## src/rtl/pipelined_adder_tree.sv

```systemverilog
// Pipelined adder tree over 2**N_STAGE weighted synapse lanes, with a saturating
// accumulator that integrates time-multiplexed beats into one total per frame.
module pipelined_adder_tree #(
    parameter int N_STAGE = 5,
    parameter int W_IN    = 2,
    parameter int SIGNED  = 0,
    parameter int ACC_W   = 16
) (
    input  logic                         clk,
    input  logic                         rst_n,
    input  logic                         in_valid,
    input  logic                         in_last,
    input  logic [W_IN*(2**N_STAGE)-1:0] wx,
    input  logic                         clear,
    output logic                         tree_valid,
    output logic [W_IN+N_STAGE-1:0]      tree_sum,
    output logic                         acc_valid,
    output logic [ACC_W-1:0]             acc_out,
    output logic                         acc_sat
);
    localparam int N_IN      = 2**N_STAGE;
    localparam int W_T       = W_IN + N_STAGE;
    localparam bit IS_SIGNED = (SIGNED != 0);

    if (ACC_W < W_T) begin : g_badAccW
        $error("pipelined_adder_tree: ACC_W must be at least W_IN+N_STAGE");
    end

    logic [N_STAGE:1] r_valid;
    logic [N_STAGE:1] r_last;

    always_ff @(posedge clk) begin
        if (!rst_n) begin
            r_valid <= '0;
            r_last  <= '0;
        end else begin
            r_valid[1] <= in_valid;
            r_last[1]  <= in_valid & in_last;
            for (int s = 2; s <= N_STAGE; s++) begin
                r_valid[s] <= r_valid[s-1];
                r_last[s]  <= r_last[s-1];
            end
        end
    end

    // Each node widens by one bit so the pairwise sum is exact; data needs no reset
    // because every consumer is qualified by the matching valid bit.
    for (genvar s = 1; s <= N_STAGE; s++) begin : g_stage
        localparam int NL = N_IN >> s;
        localparam int WI = W_IN + s - 1;
        for (genvar k = 0; k < NL; k++) begin : g_node
            logic [WI-1:0] w_a;
            logic [WI-1:0] w_b;
            logic [WI:0]   r_sum;
            if (s == 1) begin : g_leaf
                assign w_a = wx[W_IN*(2*k)   +: W_IN];
                assign w_b = wx[W_IN*(2*k+1) +: W_IN];
            end else begin : g_inner
                assign w_a = g_stage[s-1].g_node[2*k].r_sum;
                assign w_b = g_stage[s-1].g_node[2*k+1].r_sum;
            end
            always_ff @(posedge clk) begin
                r_sum <= {IS_SIGNED & w_a[WI-1], w_a} + {IS_SIGNED & w_b[WI-1], w_b};
            end
        end
    end

    logic [W_T-1:0] w_treeSum;
    assign w_treeSum  = g_stage[N_STAGE].g_node[0].r_sum;
    assign tree_valid = r_valid[N_STAGE];
    assign tree_sum   = r_valid[N_STAGE] ? w_treeSum : '0;

    logic [ACC_W-1:0] r_acc;
    logic             r_frameSat;
    logic             w_treeSign;
    logic [ACC_W:0]   w_sumExt;
    logic [ACC_W-1:0] w_satSum;
    logic             w_clip;

    // One guard bit is enough: the tree sum always fits in ACC_W bits.
    assign w_treeSign = IS_SIGNED & w_treeSum[W_T-1];
    assign w_sumExt   = {IS_SIGNED & r_acc[ACC_W-1], r_acc}
                      + {{(ACC_W+1-W_T){w_treeSign}}, w_treeSum};

    always_comb begin
        w_clip   = 1'b0;
        w_satSum = w_sumExt[ACC_W-1:0];
        if (IS_SIGNED) begin
            if (w_sumExt[ACC_W] != w_sumExt[ACC_W-1]) begin
                w_clip   = 1'b1;
                w_satSum = w_sumExt[ACC_W] ? {1'b1, {(ACC_W-1){1'b0}}}
                                           : {1'b0, {(ACC_W-1){1'b1}}};
            end
        end else if (w_sumExt[ACC_W]) begin
            w_clip   = 1'b1;
            w_satSum = '1;
        end
    end

    // A flush wins over the beat arriving in the same cycle, last flag included.
    always_ff @(posedge clk) begin
        if (!rst_n) begin
            r_acc      <= '0;
            r_frameSat <= 1'b0;
            acc_valid  <= 1'b0;
            acc_out    <= '0;
            acc_sat    <= 1'b0;
        end else begin
            acc_valid <= 1'b0;
            if (clear) begin
                r_acc      <= '0;
                r_frameSat <= 1'b0;
            end else if (r_valid[N_STAGE]) begin
                if (r_last[N_STAGE]) begin
                    acc_out    <= w_satSum;
                    acc_sat    <= r_frameSat | w_clip;
                    acc_valid  <= 1'b1;
                    r_acc      <= '0;
                    r_frameSat <= 1'b0;
                end else begin
                    r_acc      <= w_satSum;
                    r_frameSat <= r_frameSat | w_clip;
                end
            end
        end
    end

endmodule

```

## config.mk

```make
export PLATFORM = ihp-sg13g2
export DESIGN_NAME = pipelined_adder_tree
export DESIGN_NICKNAME = d
export VERILOG_FILES = /design/src/rtl/pipelined_adder_tree.sv
export SDC_FILE = /design/constraint.sdc
export NUM_CORES = 1
export LEC_CHECK = 0
export ABC_AREA = 1
export ABC_CLOCK_PERIOD_IN_PS = 1700
export CAP_MARGIN = 5
export CORE_ASPECT_RATIO = 2
export CORE_MARGIN = 30
export CORE_UTILIZATION = 56
export DETAILED_ROUTE_END_ITERATION = 8
export DONT_BUFFER_PORTS = 1
export PLACE_DENSITY = 0.86
export SYNTH_ARGS = -nofsm -noshare
export SYNTH_HDL_FRONTEND = slang
export SYNTH_SLANG_ARGS = --single-unit
```

## constraint.sdc

```tcl
create_clock -name clk -period 1.7 [get_ports clk]
set_clock_uncertainty 0.1 [all_clocks]
set_input_delay 0.34 -clock clk [delete_from_list [all_inputs] [get_ports clk]]
set_output_delay 0.34 -clock clk [all_outputs]
set_load 0.01 [all_outputs]
```

==> qor.csv, run 1 <==
stage,metric,value,unit
outcome,status,finished with violations,
outcome,violated checks,"max-fanout violations, negative setup slack",
critical_path,"reg-to-reg slack, setup",-0.14,ns
die,Chip Height,280.0,um
detailed_routing,vias,5934,
placed_design,GPL Wtd Cong,0.5274,
final_layout,n_diodes,0,
sta,Final min period,1.840,ns
critical_path,Critical Path AT,1.97,ns
final_layout,filler instances,844,
yosys,Post-synth top cells,"164 x dfrbpq_1, 125 x xor2_1, 121 x nand2_1",
final_layout,share of layout cells above drive strength 1,10.43,%
worst_hold_path,worst hold path depth,2,
placed_design,placed cell area,14810,um^2
detailed_routing,Wirelength per Cell,26.74,um
die,DIE AREA,47600,um^2
power_and_ir_drop,power per cell area,704.3,nW/um^2
placed_design,IO buf count,0,
power_and_ir_drop,Leak,0.5306,uW
critical_path,most frequent CP cell,nand2_2,
critical_path,Max Fanout on Critical Path,3,
critical_path,"CP delay by family, top",simple AND/OR/NAND/NOR gates,
sta,final hold vios,0,
sta,RSZ-0062 raised after global routing,true,
sta,fin crit share,108.3,%
final_layout,Multi-input gate area,5235,um^2
power_and_ir_drop,Int Power,10270,uW
clock_network,CTS tree,built,
sta,Hold WS,0.01873,ns
yosys,Ys Warns,1,
power_and_ir_drop,Flop pwr share,52.4,%
detailed_routing,vias per cell,5.577,
sta,setup ws final,-0.1404,ns
yosys,"top cells by area, synth","dfrbpq_1 59%, xor2_1 13%, nand2_1 6.5%",
critical_path,worst-path cell chain,nand2_2 -> o21ai_1 -> nand2_1 -> nand2_2 -> nand2_2 -> nand2_2 -> nand3_1 -> nand2_2 -> nand3_1 -> nor2_2 -> nand2_2 -> nor3_2 -> buf_2 -> buf_8 -> inv_4 -> nand2_2 -> nand2_2 -> a21oi_1,
placed_design,HPWL Detailed,14.78,mm
yosys,ys flop type,dfrbpq_1,
yosys,post-synthesis sequential area ratio,59.29,%
power_and_ir_drop,clock share of power,31.6,%
clock_network,CTS max path bufs,3,
yosys,largest family of logic cells by synthesized area,XOR/XNOR gates,
yosys,Mapped Avg Cell Area,18.85,um^2
power_and_ir_drop,Comb power frac,16.0,%
yosys,Mapped Area,13550,um^2
die,tap cells,0,
yosys,Unique masters post-synth,23,
placed_design,Placed Cells,892,
sta,worst slew pin tran,0.2584,ns
critical_path,Crit. End Element,register,
die,core box area,23990,um^2
yosys,Mapped Cells,719,
sta,Peak Freq,543.4,MHz
yosys,"FF+latch count, synth",164,
power_and_ir_drop,Power Total,12880,uW
global_route,grt ovf,0,
detailed_routing,Detail Route Antenna Nets,0,
critical_path,capturing point of the worst reg2reg path,r_acc[9]$_SDFFE_PP0P_,
yosys,post-synthesis simple-gate area fraction,12.21,%
global_route,first-pass GRT wire length,40.95,mm
global_route,initial antenna violation count,0,
final_layout,NumNets Final,1131,
die,starting density of the core,56.48,%
detailed_routing,DRT Pass-1 Iters,4,
die,Top Ports,95,
detailed_routing,routed wire length,28.46,mm
final_layout,Post-Layout Cell Count,1064,
yosys,Synth top area share,59.29,%
yosys,post-synthesis compound-gate area fraction,8.100,%
critical_path,slowest CP cell,dfrbpq_2,
placed_design,dpl ws,-0.07303,ns
power_and_ir_drop,Max rail drop VDD,0.007678,V
clock_network,clk sinks,164,
power_and_ir_drop,net switching power,2613,uW
critical_path,reg-to-reg critical path startpoint,r_acc[0]$_SDFFE_PP0P_,
sta,Worst slew margin,89.69,%
final_layout,Syn-to-layout area delta,34.96,%
critical_path,reg2reg path depth,18,
yosys,XOR/XNOR share of the synthesized area,17.03,%
sta,Slew Limit Fails,0,
clock_network,Root Driver,buf_8,
global_route,largest net degree at the start of global routing,26,
worst_hold_path,Min-Delay Endpoint,g_stage[1].g_node[1].r_sum[2]$_DFF_P_,
clock_network,total CTS buffers,49,
yosys,mux contribution to synthesized area,0,%
critical_path,critical path class,register to register,
die,Die Width,170,um
clock_network,clock latency on the worst-skew pair,0.37,ns
power_and_ir_drop,Net Sw Frac,20.28,%
worst_hold_path,worst hold path type,input pin to register,
job,maxcap violations,0,
global_route,GRT Util Overall,7.791,%
yosys,cell taking the most area after synthesis,dfrbpq_1,
critical_path,CP required,1.83,ns
clock_network,H-tree depth,5,
yosys,top-count cell post-synth,dfrbpq_1,
sta,max-fanout violation count,1,
final_layout,Sequential cell area,8043,um^2
die,FP Rows,58,
critical_path,crit start category,register,
global_route,vias in the first global route,5571,
critical_path,crit-path max cell delay,0.19,ns
detailed_routing,number of DRC markers in iteration 0,408,
clock_network,"Clk pin slew, worst setup/hold paths",0.03,ns
critical_path,crit path buf inv count,3,
final_layout,post-route cell area,18290,um^2
sta,final setup fails,32,
worst_hold_path,hold path start,wx[4],
detailed_routing,DRC,0,
-- layout by cell type (no fill, tap or decap), drive strengths merged --
| master | instances |
|---|---|
| tiehi | 164 |
| dfrbpq | 164 |
| nand2 | 127 |
| xor2 | 125 |
| buf | 101 |
| dlygate4sd3 | 89 |
| inv | 67 |
| o21ai | 66 |
| xnor2 | 34 |
| nor2 | 28 |
| and2 | 27 |
| a21o | 25 |
| a21oi | 20 |
| nor3 | 15 |
| nand3 | 6 |
| or2 | 2 |
| nor2b | 2 |
| nand2b | 2 |
-- metrics by stage --
stage          utilization (%)    TNS, ns
3_3_place_gp             61.74          0
3_5_place_dp             61.74    -0.5725
6_report                 76.23     -2.307
5_1_grt                  76.23     -6.826
2_1_floorplan                -   -0.04571
4_1_cts                  74.98  -0.006556
-- layout make-up --
cell class | instances | area share (%)
sequential | 164 | 43.98
multi-input combinational | 479 | 28.62
timing repair buffer | 141 | 10.64
clock buffer | 49 | 8.224
tie | 164 | 6.508
inverter | 63 | 1.905
clock inverter | 4 | 0.1190
-- power by group through the flow --
stage	clock network [uW]	registers [uW]	logic, uW
after floorplan	0	6660	1490
after global placement	0	6720	1640
after detailed placement	0	6760	1720
after CTS	4060	6730	1930
after global routing	4240	6810	2260
final	4070	6750	2060
-- flip-flops by register name (all words and copies together) (netlist names) --
register,flops
g_stage.g_node.r_sum,119
acc_out,16
r_acc,16
r_last,5
r_valid,5
acc_sat,1
acc_valid,1
r_frameSat,1
-- cells by family (layout without fill, tap and decap cells) --
family | Yosys count | in the layout
simple gates | 209 | 209
compound gates | 111 | 111
xor+xnor | 159 | 159
buf+inv | 75 | 257
flops | 164 | 164
other cells | 1 | 164
-- how the worst max path moves through the flow --
stage | from | depth (start not counted) | endpoint | slack [ns]
after floorplan | g_stage[5].g_node[0].r_sum[0]$_DFF_P_ | 15 | acc_out[10]$_SDFFE_PN0P_ | -0.005
after detailed placement | r_acc[0]$_SDFFE_PP0P_ | 16 | acc_out[3]$_SDFFE_PN0P_ | -0.07
final | r_acc[0]$_SDFFE_PP0P_ | 18 | r_acc[9]$_SDFFE_PP0P_ | -0.14
after global routing | g_stage[5].g_node[0].r_sum[1]$_DFF_P_ | 18 | r_acc[9]$_SDFFE_PP0P_ | -0.28
after global placement | r_acc[0]$_SDFFE_PP0P_ | 16 | acc_out[1]$_SDFFE_PN0P_ | 0.05
after CTS | g_stage[5].g_node[0].r_sum[1]$_DFF_P_ | 16 | r_acc[2]$_SDFFE_PP0P_ | -0.007
-- routing by layer --
metal,global-route usage [%],wire length [um]
Metal3,8.930,9272
Metal5,0,16
Metal4,0.6921,2086
Metal2,23.30,17080
-- worst reg2reg max path, delay by kind of cell (launching register included) --
family	cells	stage delay, ns
flops	1	0.19
simple gates	13	0.93
compound gates	2	0.24
buf+inv	3	0.25
-- repair_timing --
item,CTS,global route
hold endpoints to repair,66,0
gates resized for setup,7,46
setup buffers,24,8
gates cloned,0,0
pin swaps,8,28
endpoints found under the setup margin,24,34
hold buffers,89,0
Power figures use the tool's default switching activity.
==> inputs of run 2 (changes only) <==
CELL_PAD_IN_SITES_DETAIL_PLACEMENT = 0   (was not set)
CELL_PAD_IN_SITES_GLOBAL_PLACEMENT = 1   (was not set)
CORE_UTILIZATION = 46   (was 56)
==> run 2 against run 1 <==
Net effect:
- utilization decreased by 14 points
- the run still ends with max-fanout violations, negative setup slack unresolved
- non-clock buffer count is 5 lower
- maximum frequency is 4.5% higher
- flip-flop and latch count stayed put
- critical endpoint is now r_acc[14]$_SDFFE_PP0P_
- via count decreased by 15%
- first-iteration DRC count shrank 59%
- die area up 15%
==> qor.csv, run 2 (same netlist as run 1, synthesis figures left out) <==
stage,metric,value,unit
placed_design,IO buf count,0,
die,Chip Height,302.7,um
final_layout,NumNets Final,1126,
final_layout,"commonest cells after routing, fill and taps aside","164 x tiehi, 160 x dfrbpq_1, 125 x xor2_1",
final_layout,Largest register FFs,119,
placed_design,GPL Wtd Cong,0.5411,
critical_path,worst setup path endpoint,r_acc[14]$_SDFFE_PP0P_,
clock_network,Root Driver,buf_8,
clock_network,clk sinks,164,
power_and_ir_drop,Comb power frac,15.3,%
critical_path,Critical Path AT,1.90,ns
final_layout,Syn-to-layout area delta,33.77,%
critical_path,CP Launch Point,r_acc[0]$_SDFFE_PP0P_,
global_route,vias in the first global route,5334,
global_route,GRT Util Overall,5.215,%
critical_path,capturing point of the worst reg2reg path,r_acc[14]$_SDFFE_PP0P_,
sta,Worst slew margin,89.72,%
sta,max-fanout violation count,1,
die,core box area,29260,um^2
die,Top Ports,95,
clock_network,H-tree depth,5,
detailed_routing,Detail Route Antenna Nets,0,
sta,Slew Limit Fails,0,
placed_design,HPWL Detailed,14.30,mm
placed_design,placed cell area,14830,um^2
critical_path,Max Fanout on Critical Path,5,
critical_path,worst-path cell chain,nand2_2 -> o21ai_1 -> nand2_1 -> nand2_2 -> nand2_2 -> nand2_2 -> nand3_1 -> nand2_2 -> nand3_1 -> buf_1 -> buf_2 -> nor3_2 -> nand3_1 -> nand2_2 -> nand2_2 -> a21oi_2,
sta,final hold vios,0,
final_layout,biggest regs,"g_stage.g_node.r_sum x119, acc_out x16, r_acc x16",
global_route,first-pass GRT wire length,33.42,mm
global_route,grt ovf,0,
clock_network,"Clk pin slew, worst setup/hold paths",0.03,ns
critical_path,reg2reg path depth,16,
detailed_routing,routed wire length,21.03,mm
outcome,status,finished with violations,
final_layout,"Most flops, register",g_stage.g_node.r_sum,
sta,Hold WS,0.01948,ns
sta,Peak Freq,567.7,MHz
critical_path,crit start category,register,
clock_network,CTS tree,built,
critical_path,critical path class,register to register,
die,tap cells,0,
sta,final setup fails,26,
final_layout,"commonest non-fill, non-tap cell in the layout",tiehi,
die,Die Width,181.4,um
detailed_routing,vias,5052,
outcome,violated checks,"max-fanout violations, negative setup slack",
die,DIE AREA,54910,um^2
power_and_ir_drop,power per cell area,699.0,nW/um^2
sta,worst slew pin tran,0.2578,ns
clock_network,total CTS buffers,49,
sta,RSZ-0062 raised after global routing,true,
detailed_routing,number of DRC markers in iteration 0,166,
sta,setup ws final,-0.06158,ns
critical_path,slowest CP cell,dfrbpq_2,
final_layout,n_diodes,0,
critical_path,most frequent CP cell,nand2_2,
critical_path,Crit. End Element,register,
global_route,initial antenna violation count,0,
power_and_ir_drop,clock share of power,31.7,%
critical_path,crit-path max cell delay,0.19,ns
clock_network,clock latency on the worst-skew pair,0.37,ns
detailed_routing,vias per cell,4.771,
global_route,largest net degree at the start of global routing,27,
power_and_ir_drop,Leak,0.8462,uW
detailed_routing,DRC,0,
power_and_ir_drop,Int Power,10250,uW
final_layout,post-route cell area,18130,um^2
final_layout,Layout Utilization,61.95,%
power_and_ir_drop,Max rail drop VDD,0.008613,V
detailed_routing,DRT Pass-1 Iters,4,
die,FP Rows,64,
sta,Final min period,1.762,ns
die,starting density of the core,46.31,%
job,maxcap violations,0,
clock_network,CTS max path bufs,3,
power_and_ir_drop,Net Sw Frac,19.12,%
critical_path,"reg-to-reg slack, setup",-0.06,ns
critical_path,CP required,1.84,ns
final_layout,share of layout cells above drive strength 1,8.876,%
power_and_ir_drop,Flop pwr share,53.0,%
critical_path,reg-to-reg critical path startpoint,r_acc[0]$_SDFFE_PP0P_,
power_and_ir_drop,net switching power,2422,uW
worst_hold_path,worst hold path type,input pin to register,
detailed_routing,Wirelength per Cell,19.85,um
sta,fin crit share,103.6,%
==> run 2: worst min-delay path by stage <==
| stage | start | to | depth (start not counted) |
|---|---|---|---|
| finish | wx[4] | g_stage[1].g_node[1].r_sum[2]$_DFF_P_ | 2 |
| global route | wx[0] | g_stage[1].g_node[0].r_sum[1]$_DFF_P_ | 2 |
| CTS | wx[43] | g_stage[1].g_node[10].r_sum[1]$_DFF_P_ | 2 |
| detailed placement | r_valid[1]$_SDFF_PN0_ | r_valid[2]$_SDFF_PN0_ | 2 |
| global placement | r_last[2]$_SDFF_PN0_ | r_last[3]$_SDFF_PN0_ | 2 |
| floorplan | r_last[1]$_SDFF_PN0_ | r_last[2]$_SDFF_PN0_ | 2 |
==> run 2: worst max-delay path: cells and delay by family, from the launching register on <==
family / cells / cell delay (ns)
and+or+nand+nor: 12 / 0.98
buffers and inverters: 2 / 0.18
AOI/OAI and AO/OA: 2 / 0.19
DFF: 1 / 0.19
==> run 2: layer usage <==
| layer | track usage, % | vias to the layer above | wire length, um |
|---|---|---|---|
| Metal1 | - | 2923 | - |
| Metal2 | 14.17 | 2066 | 12690 |
| Metal3 | 7.394 | 61 | 7984 |
| Metal4 | 0.03976 | 2 | 334 |
| Metal5 | 0 | - | 17 |
==> run 2: power by group through the flow <==
| stage | Sequential, uW | Clock (uW) | Combinational, uW |
|---|---|---|---|
| final | 6710 | 4020 | 1940 |
| after global routing | 6770 | 4260 | 2170 |
| after CTS | 6720 | 4100 | 1920 |
| after detailed placement | 6750 | 0 | 1750 |
| after global placement | 6730 | 0 | 1680 |
| after floorplan | 6660 | 0 | 1490 |
==> run 2: area by class of cell <==
type	instances	area (um^2)
fillers	1363	11140
tie cells	164	1190
multi-input cells	479	5184
repair buffers	136	1842
flip-flops and latches	164	8041
inverters	63	344.7
clock inverters	4	21.77
clock buffers	49	1504
==> run 2: metrics by stage <==
stage | std cells | setup TNS (ns) | worst slack [ns] | power [uW]
2_1_floorplan | 882 | -0.04571 | -0.004575 | 8149
3_3_place_gp | 895 | 0 | 0.04207 | 8406
3_5_place_dp | 895 | -0.4591 | -0.09366 | 8499
4_1_cts | 1055 | -0.4787 | -0.06851 | 12740
5_1_grt | 1059 | -6.256 | -0.2386 | 13210
6_report | 1059 | -0.6214 | -0.06158 | 12670
==> run 2: repair_timing <==
action                     4_1_cts  5_1_grt
hold buffers                    84        0
setup endpoints to repair       16       34
setup buffers                   23        5
resized for setup               18       18
hold endpoints to repair        67        0
pin swaps                        8       17
==> inputs of run 3 (changes only) <==
ABC_AREA = not set   (was 1)
==> run 3 against run 2 <==
Net effect:
- the flow finishes with violations (max-fanout violations)
- combinational power decreased by 7%
- register-to-register slack improved by 0.16 ns
- utilization decreased by 0.78 points
- synthesized cell count increased by 2.6%
- clock power about the same
- die area increased by 2.5%
- flip-flop and latch count unchanged
- setup slack improved by 0.16 ns
- final cell count increased by 1.2%
- total power decreased by 0.41%
- hold slack improved by 0.020 ns
- critical path type unchanged
- largest power group unchanged
==> qor.csv, run 3 <==
stage,metric,value,unit
sta,fin crit share,94.42,%
clock_network,clock latency on the worst-skew pair,0.36,ns
die,Chip Height,306.8,um
critical_path,critical path class,register to register,
clock_network,H-tree depth,5,
yosys,Ys Warns,1,
final_layout,NumNets Final,1139,
final_layout,"commonest cells after routing, fill and taps aside","164 x tiehi, 161 x dfrbpq_1, 109 x dlygate4sd3_1",
yosys,Mapped Area,14010,um^2
final_layout,"commonest non-fill, non-tap cell in the layout",tiehi,
yosys,top-count cell post-synth,dfrbpq_1,
critical_path,crit-path max cell delay,0.22,ns
sta,RSZ-0062 raised after global routing,false,
sta,setup TNS,0,ns
clock_network,Root Driver,buf_8,
clock_network,clk sinks,164,
power_and_ir_drop,Max rail drop VDD,0.01258,V
clock_network,"Clk pin slew, worst setup/hold paths",0.03,ns
yosys,Post-synth top cells,"164 x dfrbpq_1, 83 x xor2_1, 82 x nand2_1",
yosys,Mapped Cells,738,
global_route,largest net degree at the start of global routing,27,
clock_network,CTS max path bufs,3,
power_and_ir_drop,clock share of power,31.9,%
power_and_ir_drop,Leak,0.8855,uW
die,Die Width,183.4,um
global_route,GRT Util Overall,5.705,%
final_layout,share of layout cells above drive strength 1,6.063,%
placed_design,HPWL Detailed,15.29,mm
sta,Worst slew margin,88.27,%
clock_network,CTS tree,built,
sta,worst slew pin tran,0.2941,ns
power_and_ir_drop,Comb power frac,14.3,%
die,DIE AREA,56280,um^2
detailed_routing,Metal3 routed WL,8.089,mm
sta,final hold vios,0,
die,tap cells,0,
power_and_ir_drop,Int Power,10200,uW
power_and_ir_drop,Net Sw Frac,19.19,%
power_and_ir_drop,Flop pwr share,53.8,%
detailed_routing,vias per cell,5.024,
final_layout,n_diodes,0,
yosys,"top cells by area, synth","dfrbpq_1 57%, xor2_1 8.6%, xnor2_1 7.8%",
worst_hold_path,worst hold path type,input pin to register,
critical_path,worst-path cell chain,xor2_1 -> nand3_1 -> a221oi_1 -> buf_2 -> and2_2 -> buf_1 -> and4_2 -> nor3_1,
outcome,violated checks,max-fanout violations,
detailed_routing,routed wire length,23.71,mm
yosys,post-synthesis sequential area ratio,57.34,%
detailed_routing,DRC,0,
yosys,"FF+latch count, synth",164,
power_and_ir_drop,net switching power,2422,uW
yosys,Mapped Avg Cell Area,18.99,um^2
placed_design,IO buf count,0,
critical_path,slowest CP cell,dfrbpq_1,
die,FP Rows,65,
global_route,vias in the first global route,5347,
job,maxcap violations,0,
detailed_routing,number of DRC markers in iteration 0,259,
placed_design,GPL Wtd Cong,0.5340,
critical_path,crit start category,register,
critical_path,Max Fanout on Critical Path,8,
yosys,Unique masters post-synth,32,
sta,Final min period,1.605,ns
detailed_routing,DRT Pass-1 Iters,4,
global_route,first-pass GRT wire length,36.47,mm
sta,Hold WS,0.03944,ns
final_layout,filler instances,1422,
clock_network,total CTS buffers,49,
placed_design,placed cell area,15070,um^2
final_layout,Syn-to-layout area delta,31.79,%
outcome,status,finished with violations,
power_and_ir_drop,power per cell area,683.3,nW/um^2
critical_path,CP required,1.84,ns
sta,Slew Limit Fails,0,
sta,Peak Freq,623.0,MHz
yosys,ys flop type,dfrbpq_1,
final_layout,"Most flops, register",g_stage.g_node.r_sum,
critical_path,Critical Path AT,1.75,ns
global_route,grt ovf,0,
final_layout,biggest regs,"g_stage.g_node.r_sum x119, acc_out x16, r_acc x16",
die,starting density of the core,46.41,%
sta,max-fanout violation count,1,
detailed_routing,vias,5386,
final_layout,post-route cell area,18470,um^2
global_route,initial antenna violation count,1,
final_layout,Largest register FFs,119,
detailed_routing,Metal2 wire length,15.18,mm
yosys,Synth top area share,57.34,%
yosys,cell taking the most area after synthesis,dfrbpq_1,
detailed_routing,Wirelength per Cell,22.12,um
detailed_routing,Detail Route Antenna Nets,0,
die,Top Ports,95,
sta,final setup fails,0,
critical_path,Crit. End Element,register,
detailed_routing,Metal4 wire len,441,um
die,core box area,30190,um^2
[run 3: cell types whose count changed after synthesis, moves of 8 or more]
| cell | before | now |
|---|---|---|
| a22oi_1 | 0 | 13 |
| nand2_1 | 121 | 82 |
| inv_1 | 62 | 19 |
| xor2_1 | 125 | 83 |
| a21o_1 | 25 | 7 |
| xnor2_1 | 34 | 75 |
| and3_1 | 0 | 8 |
| a21oi_1 | 20 | 63 |
| nor2_1 | 27 | 62 |
[run 3: final cells by class]
type	instances	area, um^2	share of cell area, %
Multi-Input combinational cell	533	5588	30.26
Timing Repair Buffer	139	2019	10.94
Clock buffer	49	1504	8.145
Sequential cell	164	8040	43.54
Tie cell	164	1190	6.445
Inverter	19	103.4	0.5600
Clock inverter	4	21.77	0.1179
[run 3: worst max-delay path, delay by kind of cell (launching register included)]
kind | cells | cell delay, ns
and+or+nand+nor | 4 | 0.53
buffers and inverters | 2 | 0.26
DFF | 1 | 0.22
xor gates and xnor gates | 1 | 0.20
AOI/OAI and AO/OA | 1 | 0.18
[run 3: cells by family (layout without fill, tap and decap cells)]
| family | Yosys count | in the layout | share of synthesized area (%) |
|---|---|---|---|
| simple gates | 228 | 228 | 13.45 |
| flops | 164 | 164 | 57.34 |
| xor+xnor | 158 | 158 | 16.37 |
| compound gates | 146 | 146 | 9.915 |
| buf+inv | 40 | 211 | 2.745 |
| other cells | 1 | 164 | 0.05180 |
| mux | 1 | 1 | 0.1295 |
[run 3: worst paths after layout]
| path | start | end | slack (ns) | cells after the start |
|---|---|---|---|---|
| max | r_acc[6]$_SDFFE_PP0P_ | r_acc[10]$_SDFFE_PP0P_ | 0.09 | 8 |
| min | wx[48] | g_stage[1].g_node[12].r_sum[1]$_DFF_P_ | 0.04 | 2 |
| max reg2reg | r_acc[6]$_SDFFE_PP0P_ | r_acc[10]$_SDFFE_PP0P_ | 0.09 | 8 |
| min reg2reg | r_valid[3]$_SDFF_PN0_ | r_valid[4]$_SDFF_PN0_ | 0.16 | 1 |
[run 3: metrics by stage]
step                      instances  power, uW  setup WS, ns  util, %
after global placement          899       8319        0.1140    49.92
after CTS                      1060      12660       0.05114    60.82
final                          1072      12620       0.09494    61.17
after detailed placement        899       8372       0.06759    49.92
after floorplan                 901       8133        0.2609        -
after global routing           1072      13150      0.001901    61.17
[run 3: layer usage]
| layer | share of wire, % | global-route usage, % | vias to the layer above |
|---|---|---|---|
| Metal4 | 1.9 | 0.1657 | 0 |
| Metal2 | 64 | 16.57 | 2251 |
| Metal3 | 34 | 7.174 | 65 |
| Metal1 | - | - | 3070 |
| Metal5 | 0 | 0 | - |
[run 3: power by group through the flow]
stage | logic, uW | clock network, uW | registers (uW)
floorplan | 1440 | 0 | 6690
global placement | 1510 | 0 | 6810
detailed placement | 1540 | 0 | 6830
CTS | 1780 | 4090 | 6790
global route | 2020 | 4280 | 6860
finish | 1810 | 4020 | 6790
[run 3: timing repair]
action                     CTS  global route
gates resized for setup      0             5
hold buffers               108             1
hold endpoints to repair    73             1
setup buffers                0             7
setup endpoints to repair    0            17
